### src/rtl/piccolo128_seq_ctrl.sv
// Piccolo-128 iteration controller: whitening, round-core sequencing, output permutation.
// Optional abort input enabled by defining PICCOLO_CTRL_ABORT_EN.
// Bit numbering of data ports is MSB-first: spec bit i maps to vector bit (W-1-i).
module piccolo128_seq_ctrl #(
  parameter int unsigned ROUNDS = 31,
  parameter int unsigned UNROLL = 1,
  parameter int unsigned CNT_W  = 5
) (
  input  logic              clk,
  input  logic              reset,
  input  logic              in_valid,
  output logic              in_ready,
  input  logic [63:0]       in_pt,
  input  logic [127:0]      in_key,
  output logic              out_valid,
  input  logic              out_ready,
  output logic [63:0]       out_ct,
  output logic              busy,
  output logic [63:0]       core_state_o,
  output logic [127:0]      core_key_o,
  output logic [CNT_W-1:0]  core_rnd_o,
  output logic [CNT_W-1:0]  core_cnt_o,
  input  logic [63:0]       core_state_i,
  input  logic [127:0]      core_key_i
`ifdef PICCOLO_CTRL_ABORT_EN
  ,
  input  logic              abort
`endif
);

  localparam int unsigned SUM_W = CNT_W + 1;

  typedef enum logic [1:0] {S_IDLE, S_RUN, S_DONE} state_e;

  state_e              state_q, state_d;
  logic [63:0]         st_q, st_d;
  logic [127:0]        key_q, key_d;
  logic [31:0]         wk_q, wk_d;
  logic [CNT_W-1:0]    rnd_q, rnd_d;
  logic [CNT_W-1:0]    cnt_q, cnt_d;
  logic [63:0]         ct_q, ct_d;
  logic                out_valid_q, out_valid_d;
  logic                in_ready_q, in_ready_d;
  logic                busy_q, busy_d;

  logic                abort_c;
  logic [15:0]         wk0_c, wk1_c, wk2_c, wk3_c;
  logic [63:0]         st_white_c;
  logic [63:0]         ct_perm_c;
  logic [SUM_W-1:0]    sum_c;

`ifdef PICCOLO_CTRL_ABORT_EN
  assign abort_c = abort;
`else
  assign abort_c = 1'b0;
`endif

  // Rounds the core must execute in the pass starting at round r.
  function automatic logic [CNT_W-1:0] pass_cnt(input logic [CNT_W-1:0] r);
    logic [SUM_W-1:0] rem;
    rem = SUM_W'(ROUNDS) - SUM_W'(r);
    if (rem > SUM_W'(UNROLL)) return CNT_W'(UNROLL);
    else                      return CNT_W'(rem);
  endfunction

  // Whitening keys and whitened input state.
  assign wk0_c      = {in_key[127:120], in_key[103:96]};
  assign wk1_c      = {in_key[111:104], in_key[119:112]};
  assign wk2_c      = {in_key[63:56],   in_key[7:0]};
  assign wk3_c      = {in_key[15:8],    in_key[55:48]};
  assign st_white_c = {in_pt[63:48] ^ wk0_c, in_pt[47:32], in_pt[31:16] ^ wk1_c, in_pt[15:0]};

  // Final byte permutation with output whitening of the core result.
  assign ct_perm_c = {{core_state_i[15:8], core_state_i[39:32]} ^ wk_q[31:16],
                      core_state_i[63:56], core_state_i[23:16],
                      {core_state_i[47:40], core_state_i[7:0]} ^ wk_q[15:0],
                      core_state_i[31:24], core_state_i[55:48]};

  assign sum_c = SUM_W'(rnd_q) + SUM_W'(cnt_q);

  // Next-state and datapath register updates.
  always_comb begin
    state_d = state_q;
    st_d    = st_q;
    key_d   = key_q;
    wk_d    = wk_q;
    rnd_d   = rnd_q;
    cnt_d   = cnt_q;
    ct_d    = ct_q;
    unique case (state_q)
      S_IDLE: begin
        if (in_valid) begin
          st_d    = st_white_c;
          key_d   = {in_key[95:0], in_key[127:96]};
          wk_d    = {wk2_c, wk3_c};
          rnd_d   = '0;
          cnt_d   = pass_cnt('0);
          state_d = S_RUN;
        end
      end
      S_RUN: begin
        if (abort_c) begin
          rnd_d   = '0;
          state_d = S_IDLE;
        end else begin
          st_d  = core_state_i;
          key_d = core_key_i;
          rnd_d = CNT_W'(sum_c);
          if (sum_c == SUM_W'(ROUNDS)) begin
            ct_d    = ct_perm_c;
            state_d = S_DONE;
          end else begin
            cnt_d = pass_cnt(CNT_W'(sum_c));
          end
        end
      end
      S_DONE: begin
        if (abort_c) begin
          rnd_d   = '0;
          state_d = S_IDLE;
        end else if (out_ready) begin
          state_d = S_IDLE;
        end
      end
      default: state_d = S_IDLE;
    endcase
    in_ready_d  = (state_d == S_IDLE);
    busy_d      = (state_d != S_IDLE);
    out_valid_d = (state_d == S_DONE);
  end

  // State and output registers with synchronous reset.
  always_ff @(posedge clk) begin
    if (reset) begin
      state_q     <= S_IDLE;
      st_q        <= '0;
      key_q       <= '0;
      wk_q        <= '0;
      rnd_q       <= '0;
      cnt_q       <= '0;
      ct_q        <= '0;
      out_valid_q <= 1'b0;
      in_ready_q  <= 1'b1;
      busy_q      <= 1'b0;
    end else begin
      state_q     <= state_d;
      st_q        <= st_d;
      key_q       <= key_d;
      wk_q        <= wk_d;
      rnd_q       <= rnd_d;
      cnt_q       <= cnt_d;
      ct_q        <= ct_d;
      out_valid_q <= out_valid_d;
      in_ready_q  <= in_ready_d;
      busy_q      <= busy_d;
    end
  end

  assign in_ready     = in_ready_q;
  assign out_valid    = out_valid_q;
  assign busy         = busy_q;
  assign out_ct       = ct_q;
  assign core_state_o = st_q;
  assign core_key_o   = key_q;
  assign core_rnd_o   = rnd_q;
  assign core_cnt_o   = cnt_q;

endmodule

### config.mk
export PLATFORM = asap7
export DESIGN_NAME = piccolo128_seq_ctrl
export DESIGN_NICKNAME = d
export VERILOG_FILES = /design/src/rtl/piccolo128_seq_ctrl.sv
export SDC_FILE = /design/constraint.sdc
export NUM_CORES = 1
export LEC_CHECK = 0
export ABC_AREA = 0
export BUFFER_PORTS_ARGS = -buffer_cell BUFx2_ASAP7_75t_R
export CAP_MARGIN = 15
export CORE_MARGIN = 2
export CORE_UTILIZATION = 35
export CORNER = TC
export DETAILED_ROUTE_END_ITERATION = 6
export PLACE_DENSITY = 0.65
export SLEW_MARGIN = 15
export SYNTH_ARGS = -nofsm -noshare
export SYNTH_HDL_FRONTEND = slang
export SYNTH_SLANG_ARGS = --single-unit
### constraint.sdc
# times in ps, capacitances in fF
create_clock -name clk -period 239 [get_ports clk]
set_input_delay 11.95 -clock clk [delete_from_list [all_inputs] [get_ports clk]]
set_output_delay 11.95 -clock clk [all_outputs]
set_load 2 [all_outputs]
Yosys cells after proc, flatten, opt, wreduce, memory -nomap -nowiden
Index checks and enable logic that the tools add are counted.

operators by class
  add/sub/neg operators = 2
  bitwise operators = 4
  muxes and demuxes = 14
  divide/modulo/power cells = 0
  order comparisons = 1
  eq/ne operators = 6
  shift-type cells = 0
  $mul = 0
  reduce and logical (&&, ||, !) cells = 8

operators with widths
  cell                                                 count
  case mux 128 bit (2 select lines)                    1
  two-way mux 128 bit                                  1
  case mux 64 bit (2 select lines)                     1
  two-way mux 64 bit                                   1
  bitwise XOR 16 bit                                   4
  two-way mux 5 bit                                    4
  case mux 5 bit (2 select lines)                      2
  adder 5 x 5 -> 6 bit                                 1
  equality test 6 x 5 -> 1 bit, second input constant  1
  > comparator 6 x 1 -> 1 bit, second input constant   1
  two-way mux 2 bit                                    3
  case mux 2 bit (3 select lines)                      1
  AND reduction 2 bit                                  3
  subtractor 5 x 5 -> 6 bit, first input constant      1
  equality test 2 bit, second input constant           2
  logical NOT 2 bit                                    2
  inequality test 2 bit, second input constant         2
  nonzero test 2 bit                                   2
  AND reduction 3 bit                                  1
  equality test 2 x 1 -> 1 bit, second input constant  1

word-level totals
  RAM bits = 0
  output and inout port bits = 269
  word-level logic and storage cells = 45
  memory bits (read-only) = 0
  memories kept = 0
  flip-flop bits (word level) = 303
  latch bits = 0
  input bits = 388

Longest topological paths before layout
Gate-level depths: netlist (run 1).

  depth after elaboration = 6
  depth in mapped cells = 8
  depth with buffers taken out = 4

Worst setup path before layout (run 1)
Ideal clock, no wire load.

  kind = reg2reg
  start = register cnt_q[0], in the netlist core_cnt_o[0]
  end = register ct_q[10], in the netlist out_ct[10]
  data arrival time = 248.6 ps
  period minus slack after synthesis = 255.3 ps
  cell stages (with the launch flop) = 7
  required time = 232.2 ps
  path buffers = 2
  path slack = -16.3 ps
  library setup time = 6.8 ps
  path through = DFFHQNx1 XNOR2x1 OR2x2 BUFx3 BUFx2 OR3x1 OA211x2

on the way
  cells in the longest elaborated chain, start to end = 3

RTL lines
  item                           RTL line  text
  start, declared                40        logic [CNT_W-1:0] cnt_q, cnt_d;
  start signal, assigned         151       cnt_q <= cnt_d;
  adder 5 x 5 -> 6 bit           79        assign sum_c = SUM_W'(rnd_q) + SUM_W'(cnt_q);
  equality test 6 x 5 -> 1 bit   109       if (sum_c == SUM_W'(ROUNDS)) begin
  AND reduction 2 bit (no line)  -
  end signal, assigned           152       ct_q <= ct_d;
  end, declared                  41        logic [63:0] ct_q, ct_d;

No other way between the ends.
A chain may end at the register's enable or synchronous reset.

Final worst setup path (run 1)
  start = register state_q[0]
  end = register key_q[102], in the netlist core_key_o[102]

on the way
  cells in the longest elaborated chain, start to end = 3
  elaborated cells between the ends (all ways) = 6
  classes of those cells = eq/ne: 2; mux: 1; reduce/logical: 3

RTL lines
  item                                                                          RTL line  text
  start, declared                                                               35        state_e state_q, state_d;
  start signal, assigned                                                        146       state_q <= state_d;
  equality test 2 x 1 -> 1 bit / logical NOT 2 bit (equally long branches)      90        unique case (state_q)
  nonzero test 2 bit (no line) / inequality test 2 bit (equally long branches)  -
  AND reduction 2 bit (no line)                                                 -
  end signal, assigned                                                          148       key_q <= key_d;
  end, declared                                                                 37        logic [127:0] key_q, key_d;

Parallel ways exist; a longest one is shown, timed or not.

==> out/metrics.cfg, run 1 <==
[run]
cap_viol_max_count = 0

[power]
cellPowerDensity_mw_per_mm2 = 12090
p_leak_nw = 330.7
max-vdd-ir-drop_mv = 5.328
p_total_mw = 4.224

[floorplanning]
num_io_pins = 657
dieArea_um2 = 840.9
rows = 91
start_util_pct = 35.76
core_um2 = 611.6
die_h_um = 29.00
fp.dieW_um = 29.00

[place]
hpwl_um = 6477
post_dp_cell_area_um2 = 272.7
dp.cells = 2538
io_buffers = 652
globalplace.congestion = 0.6181
dpl_worst_slack_ps = -22.55

[clock_tree]
clock_path_buffers = 3
clk_latency_ps = 90
cts_tree = built
cts_root_buf = BUFx8
cts.clk_slew.worst_paths_ps = 18
cts_sinks = 298
h-tree-depth = 1
cts_buffers = 19

[outcome]
status = complete, but fails checks
violations = setup timing

[route]
postRouteAntennaNets = 0
totalWireLength_um = 9594
first_pass_iters = 5
via_per_inst = 7.174
drc = 0
num_vias = 24184
post_drt_wl_per_cell_um = 2.846
drt_iter0_drc = 712

[finish]
drive_gt1_share_pct = 61.99
antenna_cells = 0
area_delta_synth_final_pct = 59.77
fin_cells = 3371
finalNetCount = 3566
final_area_um2 = 349.5

[sta]
rsz0062_at_grt = true
finalHoldViolations = 0
clock_skew_ps = 7.449
post-route-min-period_ps = 274.7
slew_viol_final = 0
tightest_slew_ps = 147.4
timing.hold.ws_ps = 1.283
maxSlewHeadroom_pct = 53.95
max_freq_mhz = 3640
finalSetupViolCount = 294
fin_ws_ps = -35.70
finalCritPeriodShare_pct = 114.9

[global_routing]
grt_pass1_vias = 20854
grt_max_degree = 74
gr-total-overflow = 0
grt_pass1_wl_um = 12600
grt_usage_pct = 12.02

[setup_path]
r2r_start = state_q[0]
regToRegEndpoint = core_key_o[102]
critical_path_required_ps = 319
r2r_slack_ps = -36
ff2ff_path_depth = 7
arrival_ps = 355
cp-end-kind = register
startpoint_type = register
critPathCapture = core_key_o[102]
cp-startpoint = state_q[0]
path_max_fanout = 23
critical_path_class = register to register

[logic_synthesis]
ys_top_cells_by_area = DFFHQNx1 (40%), OA211x2 (10%), INVx1 (6.6%)
ys_seq_area_share_pct = 39.73
yosys_warnings = 1
synth_seq_cells = 298
synth_top_area_share_pct = 39.73
synth_cell_types = 31
post-synth-top-area-cell = DFFHQNx1
netlist_instances = 1765
avgSynthCellArea_um2 = 0.1239
syn-cell-area_um2 = 218.7

[min_path]
holdCritPathClass = primary input to register

stage by stage:
step | setup TNS [ps] | util [%]
final | -5259 | 57.14
after global routing | -7134 | 57.14
after CTS | -3725 | 53.38
after detailed placement | -3746 | 44.58
after global placement | -3224 | 44.58
after floorplan | -465.5 | -
area by class of cell:
| cell class | instances | area (µm²) |
|---|---|---|
| clock buffers | 30 | 7.800 |
| clock inverters | 2 | 0.4811 |
| fillers | 2682 | 262.1 |
| inverters | 332 | 14.64 |
| multi-input cells | 966 | 105.9 |
| flip-flops and latches | 298 | 86.96 |
| well taps | 182 | 5.307 |
| tie cells | 4 | 0.1750 |
| repair buffers | 1557 | 128.3 |
worst min path at each step:
stage / from / to / slack (ps) / cells after the start
after global placement: in_key[62] / wk_q[30] / 50 / 2
final: core_key_i[7] / core_key_o[7] / 1 / 6
after CTS: in_key[126] / core_key_o[30] / -36 / 4
after global routing: core_key_i[30] / core_key_o[30] / -1 / 6
after detailed placement: in_key[62] / wk_q[30] / 50 / 2
after floorplan: in_key[10] / wk_q[10] / 31 / 1
timing repair:
item | CTS | global route
resized for setup | 79 | 58
setup endpoints to repair | 286 | 301
pin swaps | 5 | 28
setup buffers | 7 | 17
hold buffers | 520 | 230
hold endpoints to repair | 298 | 156
cloned | 17 | 11
cell usage in the layout (no fill, tap or decap), types with 4 or more instances in the layout:
| cell | Yosys | routed |
|---|---|---|
| AND2x2 | 8 | 8 |
| AND3x1 | 131 | 130 |
| AO21x1 | 128 | 128 |
| AO221x1 | 67 | 67 |
| AO32x1 | 5 | 5 |
| AOI21x1 | 5 | 5 |
| BUFx10 | 0 | 8 |
| BUFx12f | 0 | 33 |
| BUFx16f | 0 | 22 |
| BUFx2 | 146 | 1405 |
| BUFx24 | 0 | 5 |
| BUFx3 | 17 | 40 |
| BUFx4f | 1 | 12 |
| BUFx6f | 4 | 54 |
| BUFx8 | 0 | 7 |
| DFFHQNx1 | 298 | 296 |
| INVx1 | 330 | 329 |
| NAND2x1 | 159 | 134 |
| NAND2x2 | 0 | 25 |
| NOR2x1 | 5 | 5 |
| OA211x2 | 187 | 187 |
| OA21x2 | 97 | 97 |
| OAI22x1 | 65 | 65 |
| OR3x1 | 34 | 34 |
| TIELOx1 | 1 | 4 |
| XNOR2x2 | 32 | 32 |
| XOR2x2 | 32 | 32 |
cell families (layout without fill, tap and decap cells):
family,Yosys count,in the layout,synth area share [%]
buf+inv,500,1921,12.52
xor+xnor,65,65,4.772
flops,298,298,39.73
simple gates,346,346,13.96
other cells,1,4,0.02000
compound gates,555,555,29.00
metal layers:
layer  wire length (µm)  global-route usage, %  vias to the layer above
M7                    5                0.06669                        -
M6                    1               0.007290                        2
M5                  893                  6.344                       10
M4                 1345                  4.563                      670
M3                 4410                  23.27                     2313
M2                 2938                  24.82                    12433
M1                    -                      -                     8756
worst max-delay path, cell delays in order, from the launching register on:
cell and delay (ps):
DFFHQNx3 83, INVx5 20, BUFx4f 21, NAND2x2 12
BUFx12f 23, BUFx12f 22, AO21x1 32, OA211x2 33
cells in the mapped netlist, drive strengths merged:
master,number
INV,332
DFFHQN,298
OA211,187
BUF,168
NAND2,159
AND3,131
AO21,128
OA21,97
AO221,67
OAI22,65
OR3,34
XNOR2,33
XOR2,32
AND2,8
AO32,5
AOI21,5
NOR2,5
AND4,2
OR4,2
OR5,2
NAND3,1
NOR3,1
OAI21,1
OR2,1
TIELO,1
state kept, by name, indices dropped and copies added, names as in the netlist:
signal and count:
core_cnt_o 1, busy 1, core_key_o 128, in_ready 1
state_q 2, core_rnd_o 5, core_state_o 64, wk_q 32
out_ct 64
power breakdown:
part	internal, mW	switching [mW]
clock	0.689	0.561
combinational	0.727	0.547
sequential	1.62	0.0831
Power figures use the tool's default switching activity.
==> run 2, diff against run 1 <==
Settings changed: CORE_MARGIN 2 to 3, TNS_END_PERCENT set to 30.
==> run 2 against run 1 <==
  * The run still ends with setup timing unresolved
  * Sequential power hardly changed
  * Power barely moved
  * Final area decreased by 0.78%
  * Flip-flop and latch count stayed put
  * Clock-buffer cell count decreased by 3
  * Die area increased by 14%
==> out/metrics.cfg, run 2 (synthesis gave the netlist of run 1 again) <==
[floorplanning]
num_io_pins = 657
core_um2 = 613.0
start_util_pct = 35.69
dieArea_um2 = 960.9
rows = 91
fp.dieW_um = 31.00
die_h_um = 31.00

[finish]
multiInputGateArea_um2 = 104.8
drive_gt1_share_pct = 61.91
finalNetCount = 3607
largest_reg_flops = 128
fin_cells = 3414
fill_cells = 2788
antenna_cells = 0
final_common_cell = BUFx2
final_cell_mix = BUFx2 (1455), INVx1 (327), DFFHQNx1 (296)
area_delta_synth_final_pct = 58.53
seqCellArea_um2 = 86.96

[power]
cellPowerDensity_mw_per_mm2 = 12170
p_leak_nw = 324.5
p_total_mw = 4.221
max-vdd-ir-drop_mv = 5.501

[setup_path]
regToRegEndpoint = core_key_o[54]
arrival_ps = 354
critical_path_required_ps = 324
critPathSlowestCell = DFFHQNx3
critical_path_class = register to register
path_max_fanout = 8
startpoint_type = register
worst-path-buf-inv = 5
cp-end-kind = register
r2r_slack_ps = -31
ff2ff_path_depth = 8
critPathTopFamily = buffers and inverters
r2r_start = state_q[1]
worstPathCellList = BUFx6f, BUFx6f, OAI21x1, BUFx6f, BUFx6f, BUFx10, NAND2x1, OA211x2
worst_path_most_repeated_cell = BUFx6f
cp-startpoint = state_q[1]
max_stage_delay_ps = 75

[place]
hpwl_um = 7112
dpl_worst_slack_ps = -27.46
globalplace.congestion = 0.5938
dp.cells = 2545
io_buffers = 652

[clock_tree]
clk_latency_ps = 93
clock_path_buffers = 3
h-tree-depth = 1
cts_root_buf = BUFx8
cts_sinks = 298
cts_buffers = 19
cts_tree = built
cts.clk_slew.worst_paths_ps = 21

[global_routing]
grt.busiest_layer = M3
grt.m4_usage_pct = 5.621
grt_pass1_vias = 20990
grt_usage_pct = 11.13
grt_pass1_wl_um = 13180
grt_use_m3_pct = 21.15
m2_usage_pct = 20.95
grt_max_degree = 45
gr-total-overflow = 0

[sta]
finalHoldViolations = 0
rsz0062_at_grt = true
maxSlewHeadroom_pct = 62.75
tightest_slew_ps = 119.2
tns_ps = -5632
max_freq_mhz = 3705
clock_skew_ps = 10.84
post-route-min-period_ps = 269.9
finalCritPeriodShare_pct = 112.9
slew_viol_final = 0
fin_ws_ps = -30.89
finalSetupViolCount = 297

[route]
post_drt_wl_per_cell_um = 2.973
first_pass_iters = 6
drc = 0
totalWireLength_um = 10150
postRouteAntennaNets = 0
via_per_inst = 7.062
drt_iter0_drc = 485
num_vias = 24111

[min_path]
holdCritPathClass = primary input to register
holdPathEnd = core_state_o[32]
hold_depth = 6
worstHoldStart = core_state_i[32]

[outcome]
violations = setup timing
status = complete, but fails checks

[run]
cap_viol_max_count = 0

[run 2: cell count changes in the layout (fill, tap and decap cells not counted), moves of 10 or more]
cell     before   now
BUFx3        40    52
BUFx12f      33    12
NAND2x2      25     3
BUFx6f       54    64
NAND2x1     134   156
BUFx2      1405  1455
[run 2: area by class of cell]
cell class / instances / share of cell area [%]
clock buffers: 27 / 2.228
clock inverters: 7 / 0.2312
inverters: 332 / 4.234
multi-input cells: 966 / 30.21
flip-flops and latches: 298 / 25.07
well taps: 182 / 1.530
tie cells: 4 / 0.05045
repair buffers: 1598 / 36.44
[run 2: worst max-delay path by stage]
stage / endpoint / cells after the start / slack (ps)
floorplan: out_ct[10] / 6 / -4
global placement: core_key_o[3] / 7 / -25
detailed placement: core_key_o[3] / 7 / -27
CTS: out_ct[6] / 5 / -26
global route: core_key_o[64] / 8 / -36
finish: core_key_o[54] / 8 / -31
[run 2: report_power, final]
| group | internal [mW] | leakage [nW] | switching [mW] | total, mW |
|---|---|---|---|---|
| clock | 0.706 | 13.1 | 0.591 | 1.30 |
| sequential | 1.62 | 67.4 | 0.0793 | 1.69 |
| combinational | 0.692 | 244 | 0.538 | 1.23 |
[run 2: what timing repair did]
item | 4_1_cts | 5_1_grt
gates resized for setup | 38 | 19
hold buffers | 521 | 285
setup buffers | 10 | 9
gates cloned | 5 | 6
pin swaps | 13 | 6
setup endpoints to repair | 275 | 301
endpoints found under the hold margin | 296 | 163
[run 2: tightest hold or removal path: stages]
cell	delay (ps)
BUFx2	16
BUFx2	20
BUFx2	20
OAI22x1	10
AO221x1	23
INVx1	8
[run 2: per-layer routing]
layer	wire length [µm]	share of wire, %
M2	2977	29
M3	4599	45
M4	1462	14
M5	1109	11
M6	0	0
M7	0	0
[run 2: through the flow]
stage	util (%)	hold WS, ps	instance area (µm²)
finish	56.57	1.442	346.8
global route	56.57	-1.190	346.8
CTS	52.69	-38.21	323.0
detailed placement	44.54	49.80	273.0
global placement	44.54	49.49	273.0
floorplan	-	31.35	219.2
==> run 3, diff against run 2 <==
Settings changed: PLACE_DENSITY 0.65 to unset.
==> run 3 against run 2 <==
  * The run still ends with setup timing unresolved
  * Routed wire length rose by 1.9%
  * First-iteration DRC count rose by 7.8%
  * Critical path depth did not move
  * Setup slack got worse by 2.3 ps
  * Sequential power barely moved
  * Register-to-register slack got worse by 2 ps
  * Clock power fell by 6%
  * Power fell by 0.66%
  * Largest cell class unchanged
  * Largest power group unchanged
==> out/metrics.cfg, run 3 (synthesis gave the netlist of run 1 again) <==
[floorplanning]
start_util_pct = 35.69
dieArea_um2 = 960.9
num_io_pins = 657
rows = 91
fp.dieW_um = 31.00
die_h_um = 31.00
core_um2 = 613.0

[power]
p_leak_nw = 333.6
p_total_mw = 4.193
cellPowerDensity_mw_per_mm2 = 11830
max-vdd-ir-drop_mv = 5.946

[route]
via_per_inst = 6.998
drc = 0
drt_iter0_drc = 523
totalWireLength_um = 10340
wl_m4_um = 1593
post_drt_wl_per_cell_um = 2.970
num_vias = 24366
first_pass_iters = 4
wl_m2_um = 3143
postRouteAntennaNets = 0
wl_m3_um = 4600

[sta]
finalHoldViolations = 0
tns_ps = -5572
finalCritPeriodShare_pct = 113.9
slew_viol_final = 0
clock_skew_ps = 8.721
max_freq_mhz = 3674
finalSetupViolCount = 297
maxSlewHeadroom_pct = 64.20
fin_ws_ps = -33.15
post-route-min-period_ps = 272.1
rsz0062_at_grt = true
tightest_slew_ps = 114.6

[place]
hpwl_um = 7187
dpl_worst_slack_ps = -16.03
globalplace.congestion = 0.5970
dp.cells = 2536
io_buffers = 652

[setup_path]
path_max_fanout = 8
critPathTopFamily = buffers and inverters
r2r_start = state_q[0]
worstPathCellList = BUFx6f, INVx8, OAI21x1, BUFx6f, BUFx6f, BUFx24, NAND2x2, OA211x2
arrival_ps = 346
critPathSlowestCell = DFFHQNx3
critical_path_class = register to register
r2r_slack_ps = -33
ff2ff_path_depth = 8
worst_path_most_repeated_cell = BUFx6f
cp-end-kind = register
regToRegEndpoint = core_key_o[35]
startpoint_type = register
critical_path_required_ps = 313
cp-startpoint = state_q[0]
worst-path-buf-inv = 5
max_stage_delay_ps = 75

[clock_tree]
cts_tree = built
cts_root_buf = BUFx8
cts_buffers = 19
cts_sinks = 298
clk_latency_ps = 92
cts.clk_slew.worst_paths_ps = 22
clock_path_buffers = 3
h-tree-depth = 1

[finish]
largest_reg_flops = 128
final_cell_mix = BUFx2 (1527), INVx1 (329), DFFHQNx1 (296)
fill_cells = 2797
antenna_cells = 0
finalNetCount = 3677
area_delta_synth_final_pct = 62.03
seqCellArea_um2 = 86.96
drive_gt1_share_pct = 62.91
multiInputGateArea_um2 = 105.3
fin_cells = 3482
post-route-util_pct = 57.82
final_common_cell = BUFx2

[global_routing]
grt_usage_pct = 11.06
grt_pass1_vias = 20519
grt_pass1_wl_um = 13050
grt_max_degree = 56
gr-total-overflow = 0

[min_path]
holdPathEnd = core_key_o[23]
hold_depth = 6
holdCritPathClass = primary input to register
worstHoldStart = in_key[119]

[run]
cap_viol_max_count = 0

[outcome]
violations = setup timing
status = complete, but fails checks

-- run 3: cell types whose count changed in the layout (fill, tap and decap cells not counted), sizes merged --
cell     change
BUF         +72
CKINVDC      +1
INV          -5
-- run 3: worst max-delay path by stage --
| stage | slack [ps] | cells after the start | to |
|---|---|---|---|
| final | -33 | 8 | core_key_o[35] |
| after global routing | -38 | 8 | core_key_o[34] |
| after global placement | -27 | 6 | core_state_o[41] |
| after floorplan | -4 | 6 | out_ct[10] |
| after CTS | -17 | 5 | out_ct[15] |
| after detailed placement | -16 | 7 | core_key_o[19] |
-- run 3: where the power goes --
part	total, mW	switching, mW	internal (mW)
logic	1.28	0.552	0.728
registers	1.70	0.0789	1.62
clock network	1.22	0.572	0.646
total	4.19	1.20	2.99
-- run 3: timing repair --
action / in CTS / in global routing
pin swaps: 33 / 24
setup endpoints to repair: 298 / 304
hold endpoints to repair: 296 / 174
gates cloned: 7 / 17
setup buffers: 7 / 11
hold buffers: 517 / 357
resized for setup: 46 / 58
-- run 3: cell type report --
type,instances,share of cell area (%)
repair buffers,1668,37.82
multi-input cells,966,29.71
flip-flops and latches,298,24.53
inverters,332,4.143
clock buffers,29,2.065
well taps,182,1.497
clock inverters,3,0.1851
tie cells,4,0.04936
-- run 3: per-layer routing --
layer	vias to the layer above	GRT usage (%)
M7	-	0
M6	0	0
M5	6	6.977
M4	550	6.444
M3	2234	20.14
M2	12598	21.22
M1	8978	-
-- run 3: worst register-to-register path: stages, from the launching register on --
cell and delay (ps):
DFFHQNx3 75, BUFx6f 27, INVx8 11, OAI21x1 14
BUFx6f 23, BUFx6f 24, BUFx24 31, NAND2x2 23
OA211x2 28
-- run 3: stage by stage --
stage / cell area [µm²] / hold slack [ps]
final: 354.4 / 1.228
after global routing: 354.4 / -0.6612
after CTS: 322.6 / -42.22
after detailed placement: 272.3 / 49.76
after global placement: 272.3 / 49.64
after floorplan: 219.2 / 31.35
